The PDK used here is ASAP7 with modified .lib files: the timing, capacitance and power values were changed, while the .lef, .gds and wire RC files are unchanged. All results below are for the modified .lib, and differ from what the original PDK gives.

**config.mk**
```make
export PLATFORM = asap7
export DESIGN_NAME = time_core_bcd_flat
export DESIGN_NICKNAME = d
export VERILOG_FILES = /design/src/rtl/time_core_bcd_if.sv /design/src/rtl/time_core_bcd.sv /design/src/flat_wrapper.sv
export SDC_FILE = /design/constraint.sdc
export NUM_CORES = 1
export LEC_CHECK = 0
export BUFFER_PORTS_ARGS = -buffer_cell BUFx2_ASAP7_75t_R
export CAP_MARGIN = 30
export CORE_ASPECT_RATIO = 0.6
export CORE_MARGIN = 2
export CORE_UTILIZATION = 57
export CORNER = WC
export CTS_CLUSTER_DIAMETER = 20
export DETAILED_ROUTE_END_ITERATION = 8
export GPL_ROUTABILITY_DRIVEN = 0
export HOLD_SLACK_MARGIN = 15.0
export PLACE_DENSITY = 0.78
export SLEW_MARGIN = 20
export SYNTH_ARGS = -nofsm -noshare
export SYNTH_HDL_FRONTEND = slang
export SYNTH_SLANG_ARGS = --single-unit
export WC_NLDM_LIB_FILES = /design/modified/asap7sc7p5t_AO_RVT_SS_nldm_211120.lib /design/modified/asap7sc7p5t_INVBUF_RVT_SS_nldm_220122.lib /design/modified/asap7sc7p5t_OA_RVT_SS_nldm_211120.lib /design/modified/asap7sc7p5t_SIMPLE_RVT_SS_nldm_211120.lib /design/modified/asap7sc7p5t_SEQ_RVT_SS_nldm_220123.lib
```
**constraint.sdc**
```tcl
# times in ps, capacitances in fF
create_clock -name CLOCK -period 830 [get_ports CLOCK]
set_input_delay 0 -clock CLOCK [delete_from_list [all_inputs] [get_ports CLOCK]]
set_output_delay 0 -clock CLOCK [all_outputs]
set_load 2 [all_outputs]
```
**src/rtl/time_core_bcd_if.sv**
```systemverilog
// Key-pulse and display-side signals of the BCD time-of-day core.
// TIME_CORE_DEC_EN adds the iDecKey line.
interface time_core_bcd_if;
  logic        iModeKey;
  logic        iSelKey;
  logic        iIncKey;
`ifdef TIME_CORE_DEC_EN
  logic        iDecKey;
`endif
  logic [23:0] oTime;
  logic        oSetMode;
  logic [2:0]  oSetSel;
  logic        oSecTick;
  logic        oDayTick;

`ifdef TIME_CORE_DEC_EN
  modport master (output iModeKey, iSelKey, iIncKey, iDecKey,
                  input  oTime, oSetMode, oSetSel, oSecTick, oDayTick);
  modport slave  (input  iModeKey, iSelKey, iIncKey, iDecKey,
                  output oTime, oSetMode, oSetSel, oSecTick, oDayTick);
`else
  modport master (output iModeKey, iSelKey, iIncKey,
                  input  oTime, oSetMode, oSetSel, oSecTick, oDayTick);
  modport slave  (input  iModeKey, iSelKey, iIncKey,
                  output oTime, oSetMode, oSetSel, oSecTick, oDayTick);
`endif
endinterface

```
**src/rtl/time_core_bcd.sv**
```systemverilog
// HH:MM:SS packed-BCD time keeper with a per-digit SET mode for the 6-digit scanner.
// Optional macro TIME_CORE_DEC_EN adds a decrement key for SET mode.
module time_core_bcd #(
  parameter int          CLK_HZ    = 50_000_000,
  parameter logic [23:0] INIT_TIME = 24'h12_00_00
) (
  input logic             CLOCK,
  input logic             RESET,
  time_core_bcd_if.slave  bus
);

  typedef enum logic {RUN, SET} state_t;

  localparam logic [25:0] TERM = 26'(CLK_HZ - 1);

  state_t      state, state_next;
  logic [25:0] presc, presc_next;
  logic [23:0] time_q, time_next;
  logic [2:0]  sel_q, sel_next;
  logic        set_q, set_next;
  logic        sec_q, sec_next;
  logic        day_q, day_next;

  logic mode_key, sel_key, inc_key;
  assign mode_key = bus.iModeKey;
  assign sel_key  = bus.iSelKey;
  assign inc_key  = bus.iIncKey;

  assign bus.oTime    = time_q;
  assign bus.oSetMode = set_q;
  assign bus.oSetSel  = sel_q;
  assign bus.oSecTick = sec_q;
  assign bus.oDayTick = day_q;

  function automatic logic [23:0] next_second(input logic [23:0] t);
    logic [3:0] ht, hu, mt, mu, st, su;
    {ht, hu, mt, mu, st, su} = t;
    if (su != 4'd9) su = su + 4'd1;
    else begin
      su = 4'd0;
      if (st != 4'd5) st = st + 4'd1;
      else begin
        st = 4'd0;
        if (mu != 4'd9) mu = mu + 4'd1;
        else begin
          mu = 4'd0;
          if (mt != 4'd5) mt = mt + 4'd1;
          else begin
            mt = 4'd0;
            if (ht == 4'd2 && hu == 4'd3) begin
              ht = 4'd0;
              hu = 4'd0;
            end else if (hu == 4'd9) begin
              hu = 4'd0;
              ht = ht + 4'd1;
            end else begin
              hu = hu + 4'd1;
            end
          end
        end
      end
    end
    return {ht, hu, mt, mu, st, su};
  endfunction

  function automatic logic [3:0] wrap_step(input logic [3:0] d, input logic [3:0] lim,
                                           input logic up);
    if (up) return (d >= lim) ? 4'd0 : d + 4'd1;
    else    return (d == 4'd0) ? lim : d - 4'd1;
  endfunction

  // Edits one digit with no carry; the hour-tens edit clamps Hu so 2x never exceeds 23.
  function automatic logic [23:0] digit_step(input logic [23:0] t, input logic [2:0] sel,
                                             input logic up);
    logic [3:0] ht, hu, mt, mu, st, su;
    {ht, hu, mt, mu, st, su} = t;
    case (sel)
      3'd0: begin
        ht = wrap_step(ht, 4'd2, up);
        if (ht == 4'd2 && hu > 4'd3) hu = 4'd3;
      end
      3'd1:    hu = wrap_step(hu, (ht == 4'd2) ? 4'd3 : 4'd9, up);
      3'd2:    mt = wrap_step(mt, 4'd5, up);
      3'd3:    mu = wrap_step(mu, 4'd9, up);
      3'd4:    st = wrap_step(st, 4'd5, up);
      3'd5:    su = wrap_step(su, 4'd9, up);
      default: ;
    endcase
    return {ht, hu, mt, mu, st, su};
  endfunction

  always_ff @(posedge CLOCK or negedge RESET) begin
    if (!RESET) state <= RUN;
    else        state <= state_next;
  end

  always_comb begin
    state_next = state;
    if (mode_key) state_next = (state == RUN) ? SET : RUN;
  end

  // Mode key outranks everything, so a terminal count on the RUN->SET edge is dropped.
  always_comb begin
    time_next  = time_q;
    presc_next = presc;
    sel_next   = sel_q;
    sec_next   = 1'b0;
    day_next   = 1'b0;
    case (state)
      RUN: begin
        sel_next = 3'd0;
        if (mode_key) begin
          presc_next = 26'd0;
        end else if (presc == TERM) begin
          presc_next = 26'd0;
          time_next  = next_second(time_q);
          sec_next   = 1'b1;
          day_next   = (time_q == 24'h23_59_59);
        end else begin
          presc_next = presc + 26'd1;
        end
      end
      SET: begin
        presc_next = 26'd0;
        if (mode_key)      sel_next  = 3'd0;
        else if (sel_key)  sel_next  = (sel_q == 3'd5) ? 3'd0 : sel_q + 3'd1;
        else if (inc_key)  time_next = digit_step(time_q, sel_q, 1'b1);
`ifdef TIME_CORE_DEC_EN
        else if (bus.iDecKey) time_next = digit_step(time_q, sel_q, 1'b0);
`endif
      end
      default: ;
    endcase
    set_next = (state_next == SET);
  end

  always_ff @(posedge CLOCK or negedge RESET) begin
    if (!RESET) begin
      presc  <= 26'd0;
      time_q <= INIT_TIME;
      sel_q  <= 3'd0;
      set_q  <= 1'b0;
      sec_q  <= 1'b0;
      day_q  <= 1'b0;
    end else begin
      presc  <= presc_next;
      time_q <= time_next;
      sel_q  <= sel_next;
      set_q  <= set_next;
      sec_q  <= sec_next;
      day_q  <= day_next;
    end
  end

endmodule

```
**src/flat_wrapper.sv**
```systemverilog
// flat-port wrapper written by rule: the top's interface ports become plain ports
module time_core_bcd_flat 
#(
  parameter int          CLK_HZ    = 50_000_000,
  parameter logic [23:0] INIT_TIME = 24'h12_00_00
)
  (CLOCK, RESET, bus_iModeKey, bus_iSelKey, bus_iIncKey, bus_oTime, bus_oSetMode, bus_oSetSel, bus_oSecTick, bus_oDayTick);
  time_core_bcd_if bus_i ();
  input logic CLOCK;
  input logic RESET;
  input wire logic [$bits(bus_i.iModeKey)-1:0] bus_iModeKey;
  input wire logic [$bits(bus_i.iSelKey)-1:0] bus_iSelKey;
  input wire logic [$bits(bus_i.iIncKey)-1:0] bus_iIncKey;
  output wire logic [$bits(bus_i.oTime)-1:0] bus_oTime;
  output wire logic [$bits(bus_i.oSetMode)-1:0] bus_oSetMode;
  output wire logic [$bits(bus_i.oSetSel)-1:0] bus_oSetSel;
  output wire logic [$bits(bus_i.oSecTick)-1:0] bus_oSecTick;
  output wire logic [$bits(bus_i.oDayTick)-1:0] bus_oDayTick;
  assign bus_i.iModeKey = bus_iModeKey;
  assign bus_i.iSelKey = bus_iSelKey;
  assign bus_i.iIncKey = bus_iIncKey;
  assign bus_oTime = bus_i.oTime;
  assign bus_oSetMode = bus_i.oSetMode;
  assign bus_oSetSel = bus_i.oSetSel;
  assign bus_oSecTick = bus_i.oSecTick;
  assign bus_oDayTick = bus_i.oDayTick;
  time_core_bcd #(.CLK_HZ(CLK_HZ), .INIT_TIME(INIT_TIME)) u_core (.CLOCK(CLOCK), .RESET(RESET), .bus(bus_i));
endmodule
```
**asap7_excerpts/config.mk**
```make
# Excerpt of asap7/config.mk
# A value set with ?= is a default, which the design's own settings replace.
export DONT_USE_CELLS          = *x1p*_ASAP7* *xp*_ASAP7*
export DONT_USE_CELLS          += SDF* ICG*
export MIN_ROUTING_LAYER       ?= M2
export MIN_CLK_ROUTING_LAYER   ?= M4
export MAX_ROUTING_LAYER       ?= M7
```
**asap7_excerpts/tech.lef**
```lef
# Excerpt of asap7/lef/asap7_tech_1x_201209.lef
LAYER M1
  TYPE ROUTING ;
  DIRECTION VERTICAL ;
  PITCH 0.036 ;
  WIDTH 0.018 ;
END M1
LAYER M2
  TYPE ROUTING ;
  DIRECTION HORIZONTAL ;
  WIDTH 0.018 ;
  PITCH 0.045 0.036 ;
END M2
LAYER M3
  TYPE ROUTING ;
  DIRECTION VERTICAL ;
  PITCH 0.036 ;
  WIDTH 0.018 ;
END M3
LAYER M4
  TYPE ROUTING ;
  DIRECTION HORIZONTAL ;
  PITCH 0.048 ;
  WIDTH 0.024 ;
END M4
LAYER M5
  TYPE ROUTING ;
  DIRECTION VERTICAL ;
  PITCH 0.048 ;
  WIDTH 0.024 ;
END M5
LAYER M6
  TYPE ROUTING ;
  DIRECTION HORIZONTAL ;
  PITCH 0.064 ;
  WIDTH 0.032 ;
END M6
LAYER M7
  TYPE ROUTING ;
  DIRECTION VERTICAL ;
  PITCH 0.064 ;
  WIDTH 0.032 ;
  TYPE ROUTING ;
  DIRECTION VERTICAL ;
END M7
# Excerpt of asap7/lef/asap7sc7p5t_28_R_1x_220121a.lef
SITE asap7sc7p5t
  CLASS CORE ;
  SIZE 0.054 BY 0.270 ;
END asap7sc7p5t
```
**asap7_excerpts/setRC.tcl**
```tcl
# Excerpt of asap7/setRC.tcl
# kohm/um and fF/um, for estimates until the routed wires are extracted.
set_layer_rc -layer M2 -resistance 4.62311E-02 -capacitance 1.84542E-01
set_layer_rc -layer M3 -resistance 3.63251E-02 -capacitance 1.53955E-01
set_layer_rc -layer M4 -resistance 2.03083E-02 -capacitance 1.89434E-01
set_layer_rc -layer M5 -resistance 1.93005E-02 -capacitance 1.71593E-01
set_layer_rc -layer M6 -resistance 1.18619E-02 -capacitance 1.76146E-01
set_layer_rc -layer M7 -resistance 1.25311E-02 -capacitance 1.47030E-01
set_wire_rc -signal -resistance 3.23151E-02 -capacitance 1.73323E-01
set_wire_rc -clock -resistance 5.13971E-02 -capacitance 1.44549E-01
```
**asap7_excerpts/modified/cells.lib**
```liberty
/* modified .lib: these are not the original PDK's values */
/* An excerpt, not the whole library; the values are the modified ones that the flow read. It holds,
   for a selection of cell families, the type with the most total area after synthesis of run 1. It
   also covers part of the worst setup path after synthesis of run 1. Some of that path's arcs have
   their delay table, with only the index points near the path's slews and loads. The other tables
   are samples, cut to their first index points. Units and nominal conditions, the same in each
   file, are given once. Everything else is left out. */
/* /design/modified/asap7sc7p5t_AO_RVT_SS_nldm_211120.lib (modified) */
library (asap7sc7p5t_AO_RVT_SS_nldm_211120) {
  delay_model : table_lookup;
  capacitive_load_unit (1,ff);
  leakage_power_unit : "1pW";
  time_unit : "1ps";
  voltage_unit : "1V";
  nom_voltage : 0.63;
  lu_table_template (delay_template_7x7_x1) {
    variable_1 : input_net_transition;
    variable_2 : total_output_net_capacitance;
  }
  power_lut_template (power_template_7x7_x1) {
    variable_1 : input_transition_time;
    variable_2 : total_output_net_capacitance;
  }
  cell (AO21x1_ASAP7_75t_R) {
    area : 0.08748;
    leakage_power () {
      value : 1499.84;
    }
    pin (Y) {
      direction : output;
      function : "(A1 * A2) + (B)";
      max_capacitance : 46.08;
      timing () {
        related_pin : "A1";
        timing_sense : positive_unate;
        timing_type : combinational;
        cell_rise (delay_template_7x7_x1) {
          index_1 ("5, 10, 20");
          index_2 ("0.72, 1.44");
          values ( \
            "18.3978, 22.3127", \
            "19.3393, 23.2565", \
            "21.1602, 25.0519" \
          );
        }
      }
      internal_power () {
        related_pin : "B";
        when : "(!A1 * !A2)";
        rise_power (power_template_7x7_x1) {
          index_1 ("5, 10");
          index_2 ("0.72, 1.44, 2.88");
          values ( \
            "0.123851, 0.127914, 0.131019", \
            "0.120264, 0.124484, 0.127882" \
          );
        }
      }
    }
    pin (A1) {
      direction : input;
      capacitance : 0.504216;
    }
    pin (A2) {
      direction : input;
      capacitance : 0.517687;
    }
    pin (B) {
      direction : input;
      capacitance : 0.518558;
    }
  }
}
/* /design/modified/asap7sc7p5t_INVBUF_RVT_SS_nldm_220122.lib (modified) */
library (asap7sc7p5t_INVBUF_RVT_SS_nldm_211120) {
  lu_table_template (delay_template_7x7_x1) {
    variable_1 : input_net_transition;
    variable_2 : total_output_net_capacitance;
  }
  cell (BUFx3_ASAP7_75t_R) {
    area : 0.08748;
    pin (Y) {
      direction : output;
      function : "A";
      max_capacitance : 92.16;
      timing () {
        related_pin : "A";
        timing_sense : positive_unate;
        timing_type : combinational;
        cell_fall (delay_template_7x7_x1) {
          index_1 ("10, 20");
          index_2 ("2.88, 5.76");
          values ( \
            "25.0475, 29.7854", \
            "28.1201, 32.8695" \
          );
        }
      }
    }
    pin (A) {
      direction : input;
      capacitance : 0.793404;
    }
  }
  cell (BUFx5_ASAP7_75t_R) {
    area : 0.11664;
    leakage_power () {
      value : 4879.82;
    }
    pin (Y) {
      direction : output;
      function : "A";
      max_capacitance : 184.32;
    }
    pin (A) {
      direction : input;
      capacitance : 0.793144;
    }
  }
  cell (INVx1_ASAP7_75t_R) {
    area : 0.04374;
    leakage_power () {
      value : 579.87;
    }
    pin (Y) {
      direction : output;
      function : "!A";
      max_capacitance : 46.08;
      timing () {
        related_pin : "A";
        timing_sense : negative_unate;
        timing_type : combinational;
        cell_rise (delay_template_7x7_x1) {
          index_1 ("5, 10, 20");
          index_2 ("0.72, 1.44");
          values ( \
            "5.36546, 7.89658", \
            "6.32097, 8.86955", \
            "8.2134, 10.8156" \
          );
        }
      }
    }
    pin (A) {
      direction : input;
      capacitance : 0.578766;
    }
  }
}
/* /design/modified/asap7sc7p5t_OA_RVT_SS_nldm_211120.lib (modified) */
library (asap7sc7p5t_OA_RVT_SS_nldm_211120) {
  lu_table_template (delay_template_7x7_x1) {
    variable_1 : input_net_transition;
    variable_2 : total_output_net_capacitance;
  }
  power_lut_template (power_template_7x7_x1) {
    variable_1 : input_transition_time;
    variable_2 : total_output_net_capacitance;
  }
  cell (OAI21x1_ASAP7_75t_R) {
    area : 0.11664;
    leakage_power () {
      value : 2157.41;
    }
    pin (Y) {
      direction : output;
      function : "(!A1 * !A2) + (!B)";
      max_capacitance : 46.08;
      timing () {
        related_pin : "A1";
        timing_sense : negative_unate;
        timing_type : combinational;
        cell_rise (delay_template_7x7_x1) {
          index_1 ("5, 10");
          index_2 ("0.72, 1.44");
          values ( \
            "8.31166, 10.8836", \
            "9.0876, 11.6473" \
          );
        }
      }
      internal_power () {
        related_pin : "B";
        when : "(!A1 * A2)";
        rise_power (power_template_7x7_x1) {
          index_1 ("5, 10, 20");
          index_2 ("0.72, 1.44, 2.88");
          values ( \
            "0.273329, 0.276749, 0.279749", \
            "0.26847, 0.271883, 0.276721", \
            "0.261918, 0.266515, 0.26974" \
          );
        }
      }
    }
    pin (A1) {
      direction : input;
      capacitance : 1.2853;
    }
    pin (A2) {
      direction : input;
      capacitance : 1.09296;
    }
    pin (B) {
      direction : input;
      capacitance : 1.45945;
    }
  }
}
/* /design/modified/asap7sc7p5t_SIMPLE_RVT_SS_nldm_211120.lib (modified) */
library (asap7sc7p5t_SIMPLE_RVT_SS_nldm_211120) {
  lu_table_template (delay_template_7x7_x1) {
    variable_1 : input_net_transition;
    variable_2 : total_output_net_capacitance;
  }
  cell (AND3x1_ASAP7_75t_R) {
    area : 0.08748;
    leakage_power () {
      value : 2261.7;
    }
    pin (Y) {
      direction : output;
      function : "(A * B * C)";
      max_capacitance : 46.08;
    }
    pin (A) {
      direction : input;
      capacitance : 0.757162;
    }
    pin (B) {
      direction : input;
      capacitance : 0.705364;
    }
    pin (C) {
      direction : input;
      capacitance : 0.704273;
    }
  }
  cell (AND3x2_ASAP7_75t_R) {
    area : 0.10206;
    pin (Y) {
      direction : output;
      function : "(A * B * C)";
      max_capacitance : 92.16;
      timing () {
        related_pin : "C";
        timing_sense : positive_unate;
        timing_type : combinational;
        cell_rise (delay_template_7x7_x1) {
          index_1 ("10, 20, 40");
          index_2 ("1.44, 2.88");
          values ( \
            "41.4158, 47.8428", \
            "43.4253, 49.8717", \
            "47.192, 53.4933" \
          );
        }
      }
    }
    pin (A) {
      direction : input;
      capacitance : 0.756334;
    }
    pin (B) {
      direction : input;
      capacitance : 0.703085;
    }
    pin (C) {
      direction : input;
      capacitance : 0.748266;
    }
  }
  cell (NAND2x1_ASAP7_75t_R) {
    area : 0.08748;
    leakage_power () {
      value : 979.104;
    }
    pin (Y) {
      direction : output;
      function : "(!A) + (!B)";
      max_capacitance : 46.08;
      timing () {
        related_pin : "B";
        timing_sense : negative_unate;
        timing_type : combinational;
        cell_rise (delay_template_7x7_x1) {
          index_1 ("20, 40");
          index_2 ("0.72, 1.44");
          values ( \
            "16.6706, 21.2037", \
            "21.9502, 27.9183" \
          );
        }
      }
    }
    pin (A) {
      direction : input;
      capacitance : 1.18387;
    }
    pin (B) {
      direction : input;
      capacitance : 1.18329;
    }
  }
  cell (NOR2x1_ASAP7_75t_R) {
    area : 0.08748;
    leakage_power () {
      value : 1284.9;
    }
    pin (Y) {
      direction : output;
      function : "(!A * !B)";
      max_capacitance : 46.08;
      timing () {
        related_pin : "A";
        timing_sense : negative_unate;
        timing_type : combinational;
        cell_rise (delay_template_7x7_x1) {
          index_1 ("5, 10");
          index_2 ("0.72, 1.44");
          values ( \
            "12.9686, 17.2932", \
            "14.4864, 18.8431" \
          );
        }
      }
    }
    pin (A) {
      direction : input;
      capacitance : 1.12825;
    }
    pin (B) {
      direction : input;
      capacitance : 1.14678;
    }
  }
  cell (OR3x1_ASAP7_75t_R) {
    area : 0.08748;
    leakage_power () {
      value : 1766.56;
    }
    pin (Y) {
      direction : output;
      function : "(A) + (B) + (C)";
      max_capacitance : 46.08;
    }
    pin (A) {
      direction : input;
      capacitance : 0.637048;
    }
    pin (B) {
      direction : input;
      capacitance : 0.592647;
    }
    pin (C) {
      direction : input;
      capacitance : 0.593252;
    }
  }
  cell (OR4x2_ASAP7_75t_R) {
    area : 0.11664;
    pin (Y) {
      direction : output;
      function : "(A) + (B) + (C) + (D)";
      max_capacitance : 92.16;
      timing () {
        related_pin : "C";
        timing_sense : positive_unate;
        timing_type : combinational;
        cell_fall (delay_template_7x7_x1) {
          index_1 ("20, 40, 80");
          index_2 ("2.88, 5.76");
          values ( \
            "51.8655, 59.3039", \
            "54.0719, 61.5172", \
            "58.5276, 65.923" \
          );
        }
      }
    }
    pin (A) {
      direction : input;
      capacitance : 0.64079;
    }
    pin (B) {
      direction : input;
      capacitance : 0.589011;
    }
    pin (C) {
      direction : input;
      capacitance : 0.586259;
    }
    pin (D) {
      direction : input;
      capacitance : 0.607011;
    }
  }
  cell (OR5x1_ASAP7_75t_R) {
    area : 0.11664;
    pin (Y) {
      direction : output;
      function : "(A) + (B) + (C) + (D) + (E)";
      max_capacitance : 46.08;
      timing () {
        related_pin : "E";
        timing_sense : positive_unate;
        timing_type : combinational;
        cell_fall (delay_template_7x7_x1) {
          index_1 ("10, 20, 40");
          index_2 ("1.44, 2.88");
          values ( \
            "51.2823, 58.5617", \
            "52.5166, 59.7811", \
            "54.5183, 61.8021" \
          );
        }
      }
    }
    pin (A) {
      direction : input;
      capacitance : 0.560347;
    }
    pin (B) {
      direction : input;
      capacitance : 0.504297;
    }
    pin (C) {
      direction : input;
      capacitance : 0.502505;
    }
    pin (D) {
      direction : input;
      capacitance : 0.50399;
    }
    pin (E) {
      direction : input;
      capacitance : 0.547137;
    }
  }
  cell (TIEHIx1_ASAP7_75t_R) {
    area : 0.04374;
    leakage_power () {
      value : 1.15109;
    }
    pin (H) {
      direction : output;
      function : "1";
    }
  }
  cell (XOR2x2_ASAP7_75t_R) {
    area : 0.16038;
    leakage_power () {
      value : 4377.73;
    }
    pin (Y) {
      direction : output;
      function : "(A * !B) + (!A * B)";
      max_capacitance : 92.16;
      timing () {
        related_pin : "A";
        timing_sense : positive_unate;
        timing_type : combinational;
        when : "!B";
        cell_rise (delay_template_7x7_x1) {
          index_1 ("5, 10, 20");
          index_2 ("1.44, 2.88");
          values ( \
            "27.5371, 32.6269", \
            "28.7513, 33.8303", \
            "30.843, 35.9218" \
          );
        }
      }
    }
    pin (A) {
      direction : input;
      capacitance : 0.906563;
    }
    pin (B) {
      direction : input;
      capacitance : 0.964237;
    }
  }
}
/* /design/modified/asap7sc7p5t_SEQ_RVT_SS_nldm_220123.lib (modified) */
library (asap7sc7p5t_SEQ_RVT_SS_nldm_220123) {
  lu_table_template (delay_template_7x7) {
    variable_1 : input_net_transition;
    variable_2 : total_output_net_capacitance;
  }
  power_lut_template (passive_power_template_7x1) {
    variable_1 : input_transition_time;
  }
  cell (DFFASRHQNx1_ASAP7_75t_R) {
    area : 0.37908;
    leakage_power () {
      value : 5285.79;
    }
    pin (QN) {
      direction : output;
      function : "IQN";
      max_capacitance : 46.08;
      timing () {
        related_pin : "CLK";
        timing_sense : non_unate;
        timing_type : rising_edge;
        cell_fall (delay_template_7x7) {
          index_1 ("5, 10");
          index_2 ("1.44, 2.88, 5.76, 11.52");
          values ( \
            "51.1281, 59.2196, 70.9331, 89.5527", \
            "52.1844, 60.2775, 71.983, 90.6232" \
          );
        }
      }
    }
    pin (CLK) {
      direction : input;
      capacitance : 0.542477;
      internal_power () {
        when : "(!D * !RESETN * !SETN * !QN)";
        rise_power (passive_power_template_7x1) {
          index_1 ("5, 10, 20");
          values ( \
            "0.220759, 0.219124, 0.216534" \
          );
        }
      }
    }
    pin (D) {
      direction : input;
      capacitance : 0.659764;
    }
    pin (RESETN) {
      direction : input;
      capacitance : 0.880031;
    }
    pin (SETN) {
      direction : input;
      capacitance : 1.28301;
    }
    ff (IQN,IQNN) {
      clear : "!SETN";
      clocked_on : "CLK";
      next_state : "!D";
      preset : "!RESETN";
    }
  }
}
```
# results with the modified .lib
======== Word level (Yosys, flattened, before mapping) ========
Cells that the tools add are included.
storage, ports and cells
  logic and storage cells ................. 125
  register bits after elaboration ......... 56
  input port bits ......................... 5
  output and inout bits ................... 30
cells by class
  order comparisons ....................... 7
  add/subtract/negate cells ............... 8
  reduce and logical (&&, ||, !) cells .... 9
  muxes and demuxes ....................... 56
  bitwise logic cells ..................... 1
  equal/unequal tests ..................... 33
operators with widths
  kind                                                                      number
  4-bit two-way mux                                                         35
  24-bit two-way mux                                                        5
  26-bit two-way mux                                                        2
  26-bit case mux with 2 select lines                                       1
  24-bit case mux with 2 select lines                                       1
  2-bit inequality test (second input constant)                             14
  26-bit by 1-bit adder with 26-bit output (second input constant)          1
  26-bit equality test (second input constant)                              1
  4-bit by 1-bit adder with 4-bit output (second input constant)            6
  24-bit by 22-bit equality test with 1-bit output (second input constant)  1
  11-bit AND reduction                                                      2
  4-bit by 2-bit equality test with 1-bit output (second input constant)    3
  3-bit inequality test (second input constant)                             4
  3-bit two-way mux                                                         3
  9-bit AND reduction                                                       1
  4-bit by 3-bit >= comparator with 1-bit output (second input constant)    2
  4-bit >= comparator (second input constant)                               2
  4-bit by 3-bit inequality test with 1-bit output (second input constant)  2
  4-bit inequality test (second input constant)                             2
  4-bit case mux with 2 select lines                                        1
  8-bit AND reduction                                                       1
  1-bit two-way mux                                                         7
  7-bit AND reduction                                                       1
  3-bit by 2-bit equality test with 1-bit output (second input constant)    2
  other kinds (12)                                                          14

======== Longest topological paths before layout ========
Gate-level depths: netlist of run 1.
  depth in word-level cells ............... 10
  gate-level depth with buffers ........... 8
  depth with buffers taken out ............ 6

======== Worst setup path before layout of run 1 ========
OpenSTA, ideal clock, no wires.
  kind .................................... register -> register
  start ................................... register u_core.presc[0]
  end ..................................... register u_core.presc[21]
  clock period less this slack ............ 387.6 ps
  required time ........................... 810.0 ps
  library setup time ...................... 20.0 ps
  arrival ................................. 367.6 ps
  setup slack ............................. 442.4 ps
  buffers on the path ..................... 1
  cell stages (with the launch flop) ...... 8
  cell sequence ........................... DFFASRHQNx1 -> OR5x2 -> OR4x2 -> OR3x1 -> BUFx3 -> OR5x1 -> NAND2x1 -> AND3x2
on the way
  longest elaborated chain between the ends .. 4
  elaborated cells on any way between the ends .. 5
  those cells by class .................... 1 x add/sub; 1 x eq/ne; 3 x mux
ends and longest elaborated chain
  item                                                                                     line                                        text
  from (decl)                                                                              time_core_bcd.sv:17                         logic [25:0] presc, presc_next;
  from (signal assigned)                                                                   time_core_bcd.sv:146                        presc <= presc_next;
  26-bit by 1-bit adder with 26-bit output / 26-bit equality test (equally long branches)  time_core_bcd.sv:120, time_core_bcd.sv:114
  26-bit two-way mux (*)                                                                   time_core_bcd.sv:114                        end else if (presc == TERM) begin
  26-bit two-way mux (*)                                                                   time_core_bcd.sv:112                        if (mode_key) begin
  26-bit case mux with 2 select lines (*)                                                  time_core_bcd.sv:109                        case (state)
  named net u_core.presc_next[21]                                                          time_core_bcd.sv:17
The timed path passes the listed nets; every way through them passes the cells marked *.
A chain may end at the register's enable or synchronous reset.

======== Worst setup path in the final report of run 1 ========
  start ................................... register u_core.state
  end ..................................... register u_core.time_q[22], in the netlist u_core.bus.oTime[22]
on the way
  longest elaborated chain between the ends .. 3
  elaborated cells on any way between the ends .. 14
  those cells by class .................... 11 x eq/ne; 1 x mux; 1 x bitwise; 1 x reduce/logical
ends and longest elaborated chain
  item                                                                             line                  text
  from (decl)                                                                      time_core_bcd.sv:16   state_t state, state_next;
  from (signal assigned)                                                           time_core_bcd.sv:94   else state <= state_next;
  1-bit NOT                                                                        -
  3-bit inequality test (no line) / 2-bit inequality test (equally long branches)  -
  11-bit AND reduction (no line)                                                   -
  to (signal assigned)                                                             time_core_bcd.sv:147  time_q <= time_next;
  to (decl)                                                                        time_core_bcd.sv:18   logic [23:0] time_q, time_next;
Several ways; a longest one is shown, not always the timed one.

======== Use of the excerpt's cells after synthesis of run 1 ========
instances and area
  cell type                      number  area (um^2)
  DFFASRHQNx1                    56      21.228
  AO21x1                         26      2.274
  OAI21x1                        19      2.216
  AND3x1                         23      2.012
  OR3x1                          23      2.012
  INVx1                          42      1.837
  NAND2x1                        20      1.750
  XOR2x2                         7       1.123
  NOR2x1                         9       0.787
  OR5x1                          5       0.583
  BUFx5                          4       0.467
  BUFx3                          5       0.437
  OR4x2                          3       0.350
  AND3x2                         2       0.204
  TIEHIx1                        1       0.044
  types not in the excerpt (27)  136     15.688
  total                          381     53.013

======== Worst setup path after synthesis of run 1, arc by arc ========
OpenSTA, ideal clock, no wires.
launch
  kind .................................... register -> register
  clock arrival at the launching flip-flop .. 0.0 ps
arcs
  cell type    timing arc  edge in and out  slew at the input (ps)  load capacitance (fF)  cell delay (ps)  arrival at the output (ps)
  DFFASRHQNx1  CLK -> QN   rise -> fall     0.0                     3.79                   61.9             61.9
  OR5x2        E -> Y      fall -> fall     39.1                    4.34                   69.7             131.6
  OR4x2        C -> Y      fall -> fall     31.9                    5.35                   59.6             191.1
  OR3x1        C -> Y      fall -> fall     31.7                    0.79                   31.8             223.0
  BUFx3        A -> Y      fall -> fall     12.9                    5.75                   30.7             253.7
  OR5x1        E -> Y      fall -> fall     22.2                    1.88                   54.9             308.6
  NAND2x1      B -> Y      fall -> rise     25.2                    0.75                   18.2             326.8
  AND3x2       C -> Y      rise -> rise     24.3                    0.66                   40.8             367.6
at the end point
  arrival ................................. 367.6 ps
  required time ........................... 810.0 ps
  setup slack ............................. 442.4 ps

# results with the modified .lib
==> results of run 1 <==
-- power groups by stage --
stage,sequential (uW),clock (uW),combinational (uW)
6_report,56.4,41.0,73.2
5_1_grt,57.0,42.9,76.0
4_1_cts,56.2,41.0,72.8
3_5_place_dp,57.6,0,71.6
3_3_place_gp,57.3,0,70.8
2_1_floorplan,55.3,0,67.1
-- layer usage --
layer | wire length, um | vias up | part of all wire, % | global-route usage (%)
M7 | 0 | - | 0 | 0
M6 | 0 | 0 | 0 | 0
M5 | 16 | 0 | 1.4 | 1.305
M4 | 160 | 23 | 14 | 2.991
M3 | 493 | 296 | 44 | 12.34
M2 | 445 | 2258 | 40 | 18.70
M1 | - | 1508 | - | -
-- flip-flops by register name, indices dropped and copies added, names as in the netlist --
signal,flops
u_core.bus.oDayTick,1
u_core.bus.oSecTick,1
u_core.bus.oSetSel,3
u_core.bus.oTime,24
u_core.presc,26
u_core.state,1
-- worst register-to-register path: stages (launching register included) --
cell	delay, ps
DFFASRHQNx1	92
BUFx2	90
OR2x2	46
AO222x2	48
AO21x1	63
NOR2x1	38
AO22x1	32
-- layout make-up --
type / count / area [um^2] / area share (%)
multi-input combinational: 264 / 28.21 / 47.11
inverter: 43 / 1.895 / 3.165
tie: 56 / 2.449 / 4.091
timing repair buffer: 47 / 3.441 / 5.746
sequential: 56 / 21.23 / 35.45
clock buffer: 6 / 0.6853 / 1.144
clock inverter: 2 / 0.3937 / 0.6574
tap: 54 / 1.575 / 2.630
-- cells by family (layout without fill, tap and decap cells) --
| group | Yosys count | in the layout | share of synthesized area [%] |
|---|---|---|---|
| flip-flops | 56 | 56 | 40.04 |
| XOR/XNOR | 10 | 10 | 3.025 |
| AO/OA/AOI/OAI | 99 | 99 | 22.11 |
| AND/OR/NAND/NOR | 155 | 155 | 28.08 |
| other | 1 | 56 | 0.08251 |
| buffers and inverters | 60 | 98 | 6.656 |
-- what timing repair did --
item | 4_1_cts | 5_1_grt
setup endpoints to repair | 0 | 0
hold buffers | 10 | 0
endpoints found under the hold margin | 43 | 0
-- path summary, 6_finish.rpt --
kind / from / to / slack [ps] / cells after the start
max: u_core.state$_DFFE_PN0P_ / u_core.bus.oTime[22]$_DFFE_PN0P_ / 401 / 6
min: bus_iSelKey / u_core.bus.oSetSel[1]$_DFFE_PN0P_ / 17 / 6
max reg2reg: u_core.state$_DFFE_PN0P_ / u_core.bus.oTime[22]$_DFFE_PN0P_ / 401 / 6
min reg2reg: u_core.bus.oTime[23]$_DFFE_PN0P_ / u_core.bus.oTime[23]$_DFFE_PN0P_ / 57 / 1
max in group asynchronous: RESET / u_core.bus.oTime[17]$_DFFE_PN1P_ / 739 / 4
min in group asynchronous: RESET / u_core.bus.oTime[3]$_DFFE_PN0P_ / 29 / 4
-- cells in the final DEF (no fill, tap or decap), types with 7 or more instances in the layout --
cell          n
AND4x1       11
OR3x1        23
NAND2x1      20
OA211x2       7
TIEHIx1      56
OA21x2       17
XOR2x2        7
DFFASRHQNx1  56
AND3x1       23
INVx1        42
NOR2x1        9
OR4x1        18
AND2x2       17
AO21x1       26
BUFx2        46
OAI21x1      19
OR2x2        11
-- metrics by stage --
step                utilization, %  hold slack, ps  setup slack [ps]  instance area [um^2]
global placement             64.42           39.83             417.5                 58.07
CTS                          66.42           18.13             407.7                 59.88
floorplan                        -          -24.42             442.4                 55.42
global route                 66.42           17.10             390.0                 59.88
detailed placement           64.42           40.45             412.4                 58.07
finish                       66.42           17.25             400.9                 59.88
==> results.md, run 1 <==
- Slowest CP cell: DFFASRHQNx1
- Max Slew Vio Count: 0
- Top-area cell type share of the netlist area: 40.04%
- Fill cells: 488
- Fin crit share: 51.70%
- Post-Syn Instances: 381
- Logic pwr share: 42.9%
- Via count: 4085
- Net count reported at finish: 478
- YS warnings: 1
- Clock Power Share: 24.0%
- Mapped Area: 53.01 um^2
- Clock Latency Late Sink: 80 ps
- Rows: 27
- Clock skew: 7.822 ps
- Non-filler cells, final: 528
- Slew headroom: 32.44%
- Sw Ratio: 44.36%
- Total track usage: 7.190%
- Synth unique cells: 42
- Final Critical Period: 429.1 ps
- Count leader, synth: DFFASRHQNx1
- WP data arrival: 489 ps
- Overflow after GRT: 0
- Routed wire per std cell: 2.112 um
- Port buffer count: 34
- P&R area growth vs syn: 12.95%
- Chip width: 16.45 um
- Avg Inst Size Synth: 0.1391 um^2
- Seq/Total Area, Yosys: 40.04%
- Synth top area cells: DFFASRHQNx1 40%, AO21x1 4.3%, OAI21x1 4.2%
- Die Y: 11.47 um
- Worst Max-Slew Pin Slew: 216.2 ps
- Initial core utilization: 58.81%
- Drt drc: 0
- Power per cell area: 2848 nW/um^2
- CTS H-Tree Depth: 2
- Crit-path leading delay family: compound AO/OA/AOI/OAI gates
- Final WL: 1115 um
- Net switching power: 75.65 uW
- Total of max-cap violations: 0
- Power share of the sequential group: 33.1%
- Leak pwr: 0.7334 uW
- Fraction of layout cells with a size suffix above 1: 28.69%
- Die area: 188.7 um^2
- Placed insts: 510
- Number of CTS-inserted buffers: 5
- Clock-pin slew of the registers on the worst-case setup and hold paths: 47 ps
- Vias in the first global route: 3571
- First-pass GRT wire length: 1795 um
- Clock root buffer: BUFx4
- DR iter-0 viols: 165
- Final hold violations: 0
- Synthesized flop and latch total: 56
- Pin count of the biggest net entering global routing: 33
- Power consumption: 170.5 uW
- Core area: 90.15 um^2
- Max frequency: 2330 MHz
- Worst-path fanout max: 32
- RSZ-0062 raised after global routing: false
- N_diodes: 0
- Post-CTS sizing: 0
- Cell Int Power: 94.13 uW
- Max rail drop VDD: 1.234 mV
- Worst-case clock buffer depth: 2
- Clk sinks: 56
- Worst min path class: in2reg
- Final ANT Viol Nets: 0
- Highest cell delay on the worst timing path: 92 ps
- Io pins: 35
- Status: finished clean
- Synth area leader: DFFASRHQNx1
- Top post-synthesis cells by count: 56 x DFFASRHQNx1, 42 x INVx1, 26 x AO21x1, 23 x AND3x1, 23 x OR3x1
- Crit. End Element: flip-flop
- Crit path kind: reg2reg
- Setup Fix Bufs, Post-CTS: 0
- Critical path startpoint category: flip-flop
- Via/cell ratio: 7.737
- TritonCTS clock tree: done
- Async SR Flop Fraction: 100.0%
- Final count of negative-setup-slack endpoints: 0
- Crit path buf inv count: 1
- Crit path cell chain: BUFx2 -> OR2x2 -> AO222x2 -> AO21x1 -> NOR2x1 -> AO22x1
- Number of detailed-route iterations in the first pass: 4
- Final HPWL DP: 829.4 um
- Critical path required time: 890 ps
- Setup_tns: 0 ps
- Ys flop type: DFFASRHQNx1
(Power assumes the default switching activity.)
==> inputs of run 2 (changes only) <==
- CORE_UTILIZATION: 57 -> 54
- clock period: 830 -> 373 ps (I/O delays scaled with it)
# results with the modified .lib
==> run 2 against run 1 <==
  * Clock skew is 1.6 ps lower
  * Combinational power grew to 2.6 times the previous value
  * Register-to-register slack worse by 390 ps
  * Cell count is 5.1% higher
  * Fmax is 17% higher
  * Worst hold slack better by 3.6 ps
  * Power is 120% higher
  * Global-route usage is 0.25 points lower
  * Cell area is 3.2% higher
  * Non-clock buffer count is 29 higher
  * Largest cell class unchanged
  * Critical path type unchanged
  * Highest routed layer unchanged
==> results.md, run 2 (same netlist as run 1, synthesis figures left out) <==
- Worst Max-Slew Pin Slew: 82.97 ps (was 216.2 ps)
- Slew headroom: 74.07% (was 32.44%)
- Vias in the first global route: 3641 (was 3571)
- Leak pwr: 0.7826 uW (was 0.7334 uW)
- Critical path required time: 431 ps (was 890 ps)
- Final HPWL DP: 836.7 um (was 829.4 um)
- Crit-path leading delay family: simple AND/OR/NAND/NOR gates (was compound AO/OA/AOI/OAI gates)
- Pin count of the biggest net entering global routing: 40 (was 33)
- Commonest cells after routing, fill and taps aside: 70 x BUFx2, 56 x DFFASRHQNx1, 56 x TIEHIx1 (was 56 x DFFASRHQNx1, 56 x TIEHIx1, 46 x BUFx2)
- Placed insts: 536 (was 510)
- Overflow after GRT: 0 (unchanged)
- Highest cell delay on the worst timing path: 66 ps (was 92 ps)
- Crit path kind: reg2reg (unchanged)
- Max reg flops: 26 (unchanged)
- Final ANT Viol Nets: 0 (unchanged)
- Number of CTS-inserted buffers: 5 (unchanged)
- Clock skew: 6.195 ps (was 7.822 ps)
- WP data arrival: 424 ps (was 489 ps)
- WL M3: 470 um (was 493 um)
- Crit path cell chain: OR5x2 -> OR4x2 -> OR3x1 -> OR4x1 -> XOR2x2 -> AND2x2 (was BUFx2 -> OR2x2 -> AO222x2 -> AO21x1 -> NOR2x1 -> AO22x1)
- Max frequency: 2733 MHz (was 2330 MHz)
- Pre-CTS setup slack: 11.64 ps (was 412.4 ps)
- Reg with most FFs: u_core.presc (unchanged)
- RSZ-0062 raised after global routing: false (unchanged)
- Clock Latency Late Sink: 76 ps (was 80 ps)
- Worst-path fanout max: 5 (was 32)
- Crit. End Element: flip-flop (unchanged)
- Most common cell after layout, fill and taps aside: BUFx2
- TritonCTS clock tree: done (unchanged)
- CTS H-Tree Depth: 2 (unchanged)
- DR iter-0 viols: 189 (was 165)
- Worst hold margin: 20.89 ps (was 17.25 ps)
- Net count reported at finish: 507 (was 478)
- Fraction of layout cells with a size suffix above 1: 32.73% (was 28.69%)
- Power per cell area: 6147 nW/um^2 (was 2848 nW/um^2)
- Slowest CP cell: OR5x2 (was DFFASRHQNx1)
- Final WL: 1103 um (was 1115 um)
- Via count: 4262 (was 4085)
- Via/cell ratio: 7.679 (was 7.737)
- Die area: 196.0 um^2 (was 188.7 um^2)
- Fill cells: 477 (was 488)
- Register Area: 21.23 um^2 (unchanged)
- Final hold violations: 0 (unchanged)
- M4 WL: 164 um (was 160 um)
- Port buffer count: 34 (unchanged)
- Initial core utilization: 57.31% (was 58.81%)
- Worst-case clock buffer depth: 2 (unchanged)
- Critical path startpoint category: flip-flop (unchanged)
- Worst min path class: in2async (was in2reg)
- Total track usage: 6.944% (was 7.190%)
- Worst setup margin: 7.058 ps (was 400.9 ps)
- N_diodes: 0 (unchanged)
- Non-filler cells, final: 555 (was 528)
- Number of detailed-route iterations in the first pass: 5 (was 4)
- Final Critical Period: 365.9 ps (was 429.1 ps)
- Area of the multi-input gates: 28.23 um^2 (was 28.21 um^2)
- Fin crit share: 98.11% (was 51.70%)
- Status: finished clean (unchanged)
- Rows: 27 (unchanged)
- Post-layout util: 66.81% (was 66.42%)
- Final count of negative-setup-slack endpoints: 0 (unchanged)
- Clock root buffer: BUFx4 (unchanged)
- Io pins: 35 (unchanged)
- Clk sinks: 56 (unchanged)
- Drt drc: 0 (unchanged)
- Crit path buf inv count: 0 (was 1)
- Max Slew Vio Count: 0 (unchanged)
- Chip width: 16.79 um (was 16.45 um)
- Max rail drop VDD: 2.551 mV (was 1.234 mV)
- P&R area growth vs syn: 16.58% (was 12.95%)
- Total of max-cap violations: 0 (unchanged)
- Core area: 92.51 um^2 (was 90.15 um^2)
- M2 wire length: 454 um (was 445 um)
- Clock-pin slew of the registers on the worst-case setup and hold paths: 42 ps (was 47 ps)
- Routed wire per std cell: 1.987 um (was 2.112 um)
- Die Y: 11.68 um (was 11.47 um)
- First-pass GRT wire length: 1802 um (was 1795 um)
==> run 2: worst reg2reg max path: stages (launching register included) <==
cell and delay [ps]:
DFFASRHQNx1 61, OR5x2 66, OR4x2 56, OR3x1 40
OR4x1 51, XOR2x2 47, AND2x2 28
==> run 2: layer usage <==
layer  GRT usage [%]  vias up  part of all wire, %
M2             18.48     2289                   41
M7                 0        -                    0
M1                 -     1564                    -
M6                 0        0                    0
M3             12.05      381                   43
M4             2.276       28                   15
M5             1.028        0                  1.2
==> run 2: worst paths after layout <==
kind | from | to | slack, ps | cells after the start
worst max-delay path | u_core.presc[4]$_DFF_PN0_ | u_core.presc[22]$_DFF_PN0_ | 7 | 6
min in group CLOCK | bus_iSelKey | u_core.bus.oSetSel[1]$_DFFE_PN0P_ | 22 | 6
worst min-delay path | RESET | u_core.bus.oTime[17]$_DFFE_PN1P_ | 21 | 6
max in group asynchronous | RESET | u_core.bus.oTime[20]$_DFFE_PN1P_ | 286 | 6
worst min register to register | u_core.bus.oTime[23]$_DFFE_PN0P_ | u_core.bus.oTime[23]$_DFFE_PN0P_ | 58 | 1
worst max register to register | u_core.presc[4]$_DFF_PN0_ | u_core.presc[22]$_DFF_PN0_ | 7 | 6
==> run 2: repair_timing <==
action	4_1_cts	5_1_grt
setup buffers	0	0
endpoints found under the hold margin	50	0
hold buffers	13	0
endpoints found under the setup margin	0	1
==> run 2: stage by stage <==
step           cell area (um^2)  TNS, ps  power (uW)
2_1_floorplan             55.42   -25.77       271.4
3_3_place_gp              60.14        0       300.3
3_5_place_dp              60.14        0       302.8
4_1_cts                   61.79        0       379.7
5_1_grt                   61.80        0       393.6
6_report                  61.80        0       379.9
==> run 2: final cells by class <==
cell class,count,share of cell area [%]
Clock buffer,5,0.8257
Clock inverter,1,0.1415
Inverter,43,3.067
Timing Repair Buffer,76,9.436
Sequential cell,56,34.35
Multi-Input combinational cell,264,45.67
Tie cell,56,3.963
Tap cell,54,2.548
==> run 2: power by group <==
group | internal [uW] | switching (uW) | total, uW
clock network | 26.1 | 49.1 | 75.2
logic | 82.6 | 104 | 187
registers | 103 | 14.6 | 118
total | 212 | 167 | 380
==> inputs of run 3 (changes only) <==
- HOLD_SLACK_MARGIN: 15.0 -> 2.0
- PLACE_DENSITY: 0.78 -> not set
- PLACE_DENSITY_LB_ADDON: not set -> 0.3
# results with the modified .lib
==> run 3 against run 2 <==
  * Largest cell class unchanged
  * Non-clock buffer count is 8 lower
  * Combinational power down 2%
  * Highest routed layer unchanged
  * Critical path type unchanged
  * Worst hold slack worse by 12 ps
  * Wire length increased by 0.91%
  * Cell area decreased by 0.73%
==> results.md, run 3 (same netlist as run 1, synthesis figures left out) <==
- Final ANT Viol Nets: 0 (unchanged)
- Crit path cell chain: AND4x1 -> AND5x1 -> AND3x1 -> AO31x2 -> AND4x1 -> AO221x1 (was OR5x2 -> OR4x2 -> OR3x1 -> OR4x1 -> XOR2x2 -> AND2x2)
- WL M3: 490 um (was 470 um)
- Clock skew: 7.203 ps (was 6.195 ps)
- Logic pwr share: 48.0% (was 49.2%)
- Vias in the first global route: 3684 (was 3641)
- Drt drc: 0 (unchanged)
- First-pass GRT wire length: 1807 um (was 1802 um)
- Total of max-cap violations: 0 (unchanged)
- TritonCTS clock tree: done (unchanged)
- Crit. End Element: flip-flop (unchanged)
- Fill cells: 485 (was 477)
- Post-route cell area: 61.35 um^2 (was 61.80 um^2)
- Highest cell delay on the worst timing path: 73 ps (was 66 ps)
- Pin count of the biggest net entering global routing: 40 (unchanged)
- DR iter-0 viols: 151 (was 189)
- Clock Power Share: 21.5% (was 19.8%)
- Fraction of layout cells with a size suffix above 1: 31.92% (was 32.73%)
- WP data arrival: 426 ps (was 424 ps)
- Placed insts: 530 (was 536)
- Final Critical Period: 365.3 ps (was 365.9 ps)
- Clock-pin slew of the registers on the worst-case setup and hold paths: 45 ps (was 42 ps)
- Number of detailed-route iterations in the first pass: 4 (was 5)
- Worst min path class: in2reg (was in2async)
- Max frequency: 2738 MHz (was 2733 MHz)
- Crit Reg-Reg Endpoint: u_core.bus.oTime[7]$_DFFE_PN0P_ (was u_core.presc[22]$_DFF_PN0_)
- Non-filler cells, final: 549 (was 555)
- Chip width: 16.79 um (unchanged)
- RSZ-0062 raised after global routing: false (unchanged)
- Net switching power: 170.8 uW (was 167.3 uW)
- N_diodes: 0 (unchanged)
- Power per cell area: 6226 nW/um^2 (was 6147 nW/um^2)
- Net count reported at finish: 499 (was 507)
- R2R cell count: 6 (unchanged)
- Reg with most FFs: u_core.presc (unchanged)
- M2 wire length: 443 um (was 454 um)
- Worst-path fanout max: 5 (unchanged)
- Placed cell area: 59.66 um^2 (was 60.14 um^2)
- Final HPWL DP: 845 um (was 836.7 um)
- Via count: 4206 (was 4262)
- CTS H-Tree Depth: 2 (unchanged)
- Slew headroom: 72.27% (was 74.07%)
- Core area: 92.51 um^2 (unchanged)
- Overflow after GRT: 0 (unchanged)
- Crit. Startpoint: u_core.presc[10]$_DFF_PN0_ (was u_core.presc[4]$_DFF_PN0_)
- FF-to-FF setup slack: 8 ps (was 7 ps)
- Die Y: 11.68 um (unchanged)
- Total track usage: 6.916% (was 6.944%)
- P&R area growth vs syn: 15.73% (was 16.58%)
- Via/cell ratio: 7.661 (was 7.679)
- Critical path required time: 433 ps (was 431 ps)
- Critical path startpoint category: flip-flop (unchanged)
- Worst-case clock buffer depth: 2 (unchanged)
- Worst Max-Slew Pin Slew: 88.74 ps (was 82.97 ps)
- Routed wire per std cell: 2.027 um (was 1.987 um)
- Worst hold margin: 9.361 ps (was 20.89 ps)
- Power consumption: 382.0 uW (was 379.9 uW)
- Final WL: 1113 um (was 1103 um)
- Fin crit share: 97.93% (was 98.11%)
- Max Slew Vio Count: 0 (unchanged)
- Cell Int Power: 210.4 uW (was 211.8 uW)
- Most common cell after layout, fill and taps aside: BUFx2 (unchanged)
- Initial core utilization: 57.31% (unchanged)
- Final hold violations: 0 (unchanged)
- Final count of negative-setup-slack endpoints: 0 (unchanged)
- Worst flop-to-flop path startpoint: u_core.presc[10]$_DFF_PN0_ (was u_core.presc[4]$_DFF_PN0_)
- Number of CTS-inserted buffers: 5 (unchanged)
- Post-layout util: 66.32% (was 66.81%)
- Clk sinks: 56 (unchanged)
- Die area: 196.0 um^2 (unchanged)
- M4 WL: 167 um (was 164 um)
- Power share of the sequential group: 30.5% (was 31.0%)
- Slowest CP cell: AND5x1 (was OR5x2)
- Clock root buffer: BUFx4 (unchanged)
- Max rail drop VDD: 2.758 mV (was 2.551 mV)
- Status: finished clean (unchanged)
- Rows: 27 (unchanged)
- Port buffer count: 34 (unchanged)
- Crit path kind: reg2reg (unchanged)
- Max reg flops: 26 (unchanged)
- CP endpoint: u_core.bus.oTime[7]$_DFFE_PN0P_ (was u_core.presc[22]$_DFF_PN0_)
- Commonest cells after routing, fill and taps aside: 63 x BUFx2, 56 x DFFASRHQNx1, 56 x TIEHIx1 (was 70 x BUFx2, 56 x DFFASRHQNx1, 56 x TIEHIx1)
- Top sig layer: M5 (unchanged)
- Io pins: 35 (unchanged)
- Clock Latency Late Sink: 78 ps (was 76 ps)
- Sw Ratio: 44.72% (was 44.03%)
- CP dominant cell by count: AND4x1
- Leak pwr: 0.7721 uW (was 0.7826 uW)
==> run 3: final cells by class <==
type                       count  area [um^2]  area share [%]
inverter                      43        1.895           3.089
clock inverter                 3       0.2624          0.4278
sequential                    56        21.23           34.60
tie                           56        2.449           3.992
multi-input combinational    264        28.23           46.01
timing repair buffer          68        5.205           8.484
clock buffer                   5       0.5103          0.8317
tap                           54        1.575           2.567
==> run 3: worst min path at each step <==
stage                            from                                end  slack, ps  depth (start not counted)
after CTS                 bus_iIncKey    u_core.bus.oTime[3]$_DFFE_PN0P_          7                          6
after global routing      bus_iIncKey    u_core.bus.oTime[3]$_DFFE_PN0P_          7                          6
after floorplan                 RESET   u_core.bus.oTime[17]$_DFFE_PN1P_        -24                          0
after detailed placement  bus_iSelKey  u_core.bus.oSetSel[0]$_DFFE_PN0P_         41                          2
final                     bus_iIncKey    u_core.bus.oTime[3]$_DFFE_PN0P_          9                          6
after global placement    bus_iSelKey  u_core.bus.oSetSel[0]$_DFFE_PN0P_         40                          2
==> run 3: worst max-delay path, delay by kind of cell (launching register included) <==
kind	cells	cell delay (ps)
AND/OR/NAND/NOR	4	219
flip-flops	1	73
AO/OA/AOI/OAI	2	56
==> run 3: timing repair <==
item	in CTS	in global routing
setup buffers	0	0
endpoints found under the hold margin	46	0
setup endpoints to repair	1	0
hold buffers	11	0
==> run 3: per-stage QoR <==
stage | TNS (ps) | setup WS [ps]
floorplan | -25.77 | -11.45
global placement | 0 | 11.08
detailed placement | 0 | 5.652
CTS | 0 | 9.156
global route | 0 | 2.645
finish | 0 | 7.725
==> run 3: power groups by stage <==
stage               Clock [uW]  Sequential, uW  Combinational [uW]
global placement             0             119                 176
floorplan                    0             123                 149
detailed placement           0             119                 179
CTS                       83.2             116                 182
global route              87.6             117                 190
finish                    82.2             117                 183
==> run 3: layer usage <==
metal / track usage, % / vias up
M7: 0 / -
M6: 0 / 0
M5: 0.9438 / 0
M4: 2.535 / 26
M3: 12.29 / 350
M2: 17.91 / 2280
M1: - / 1550
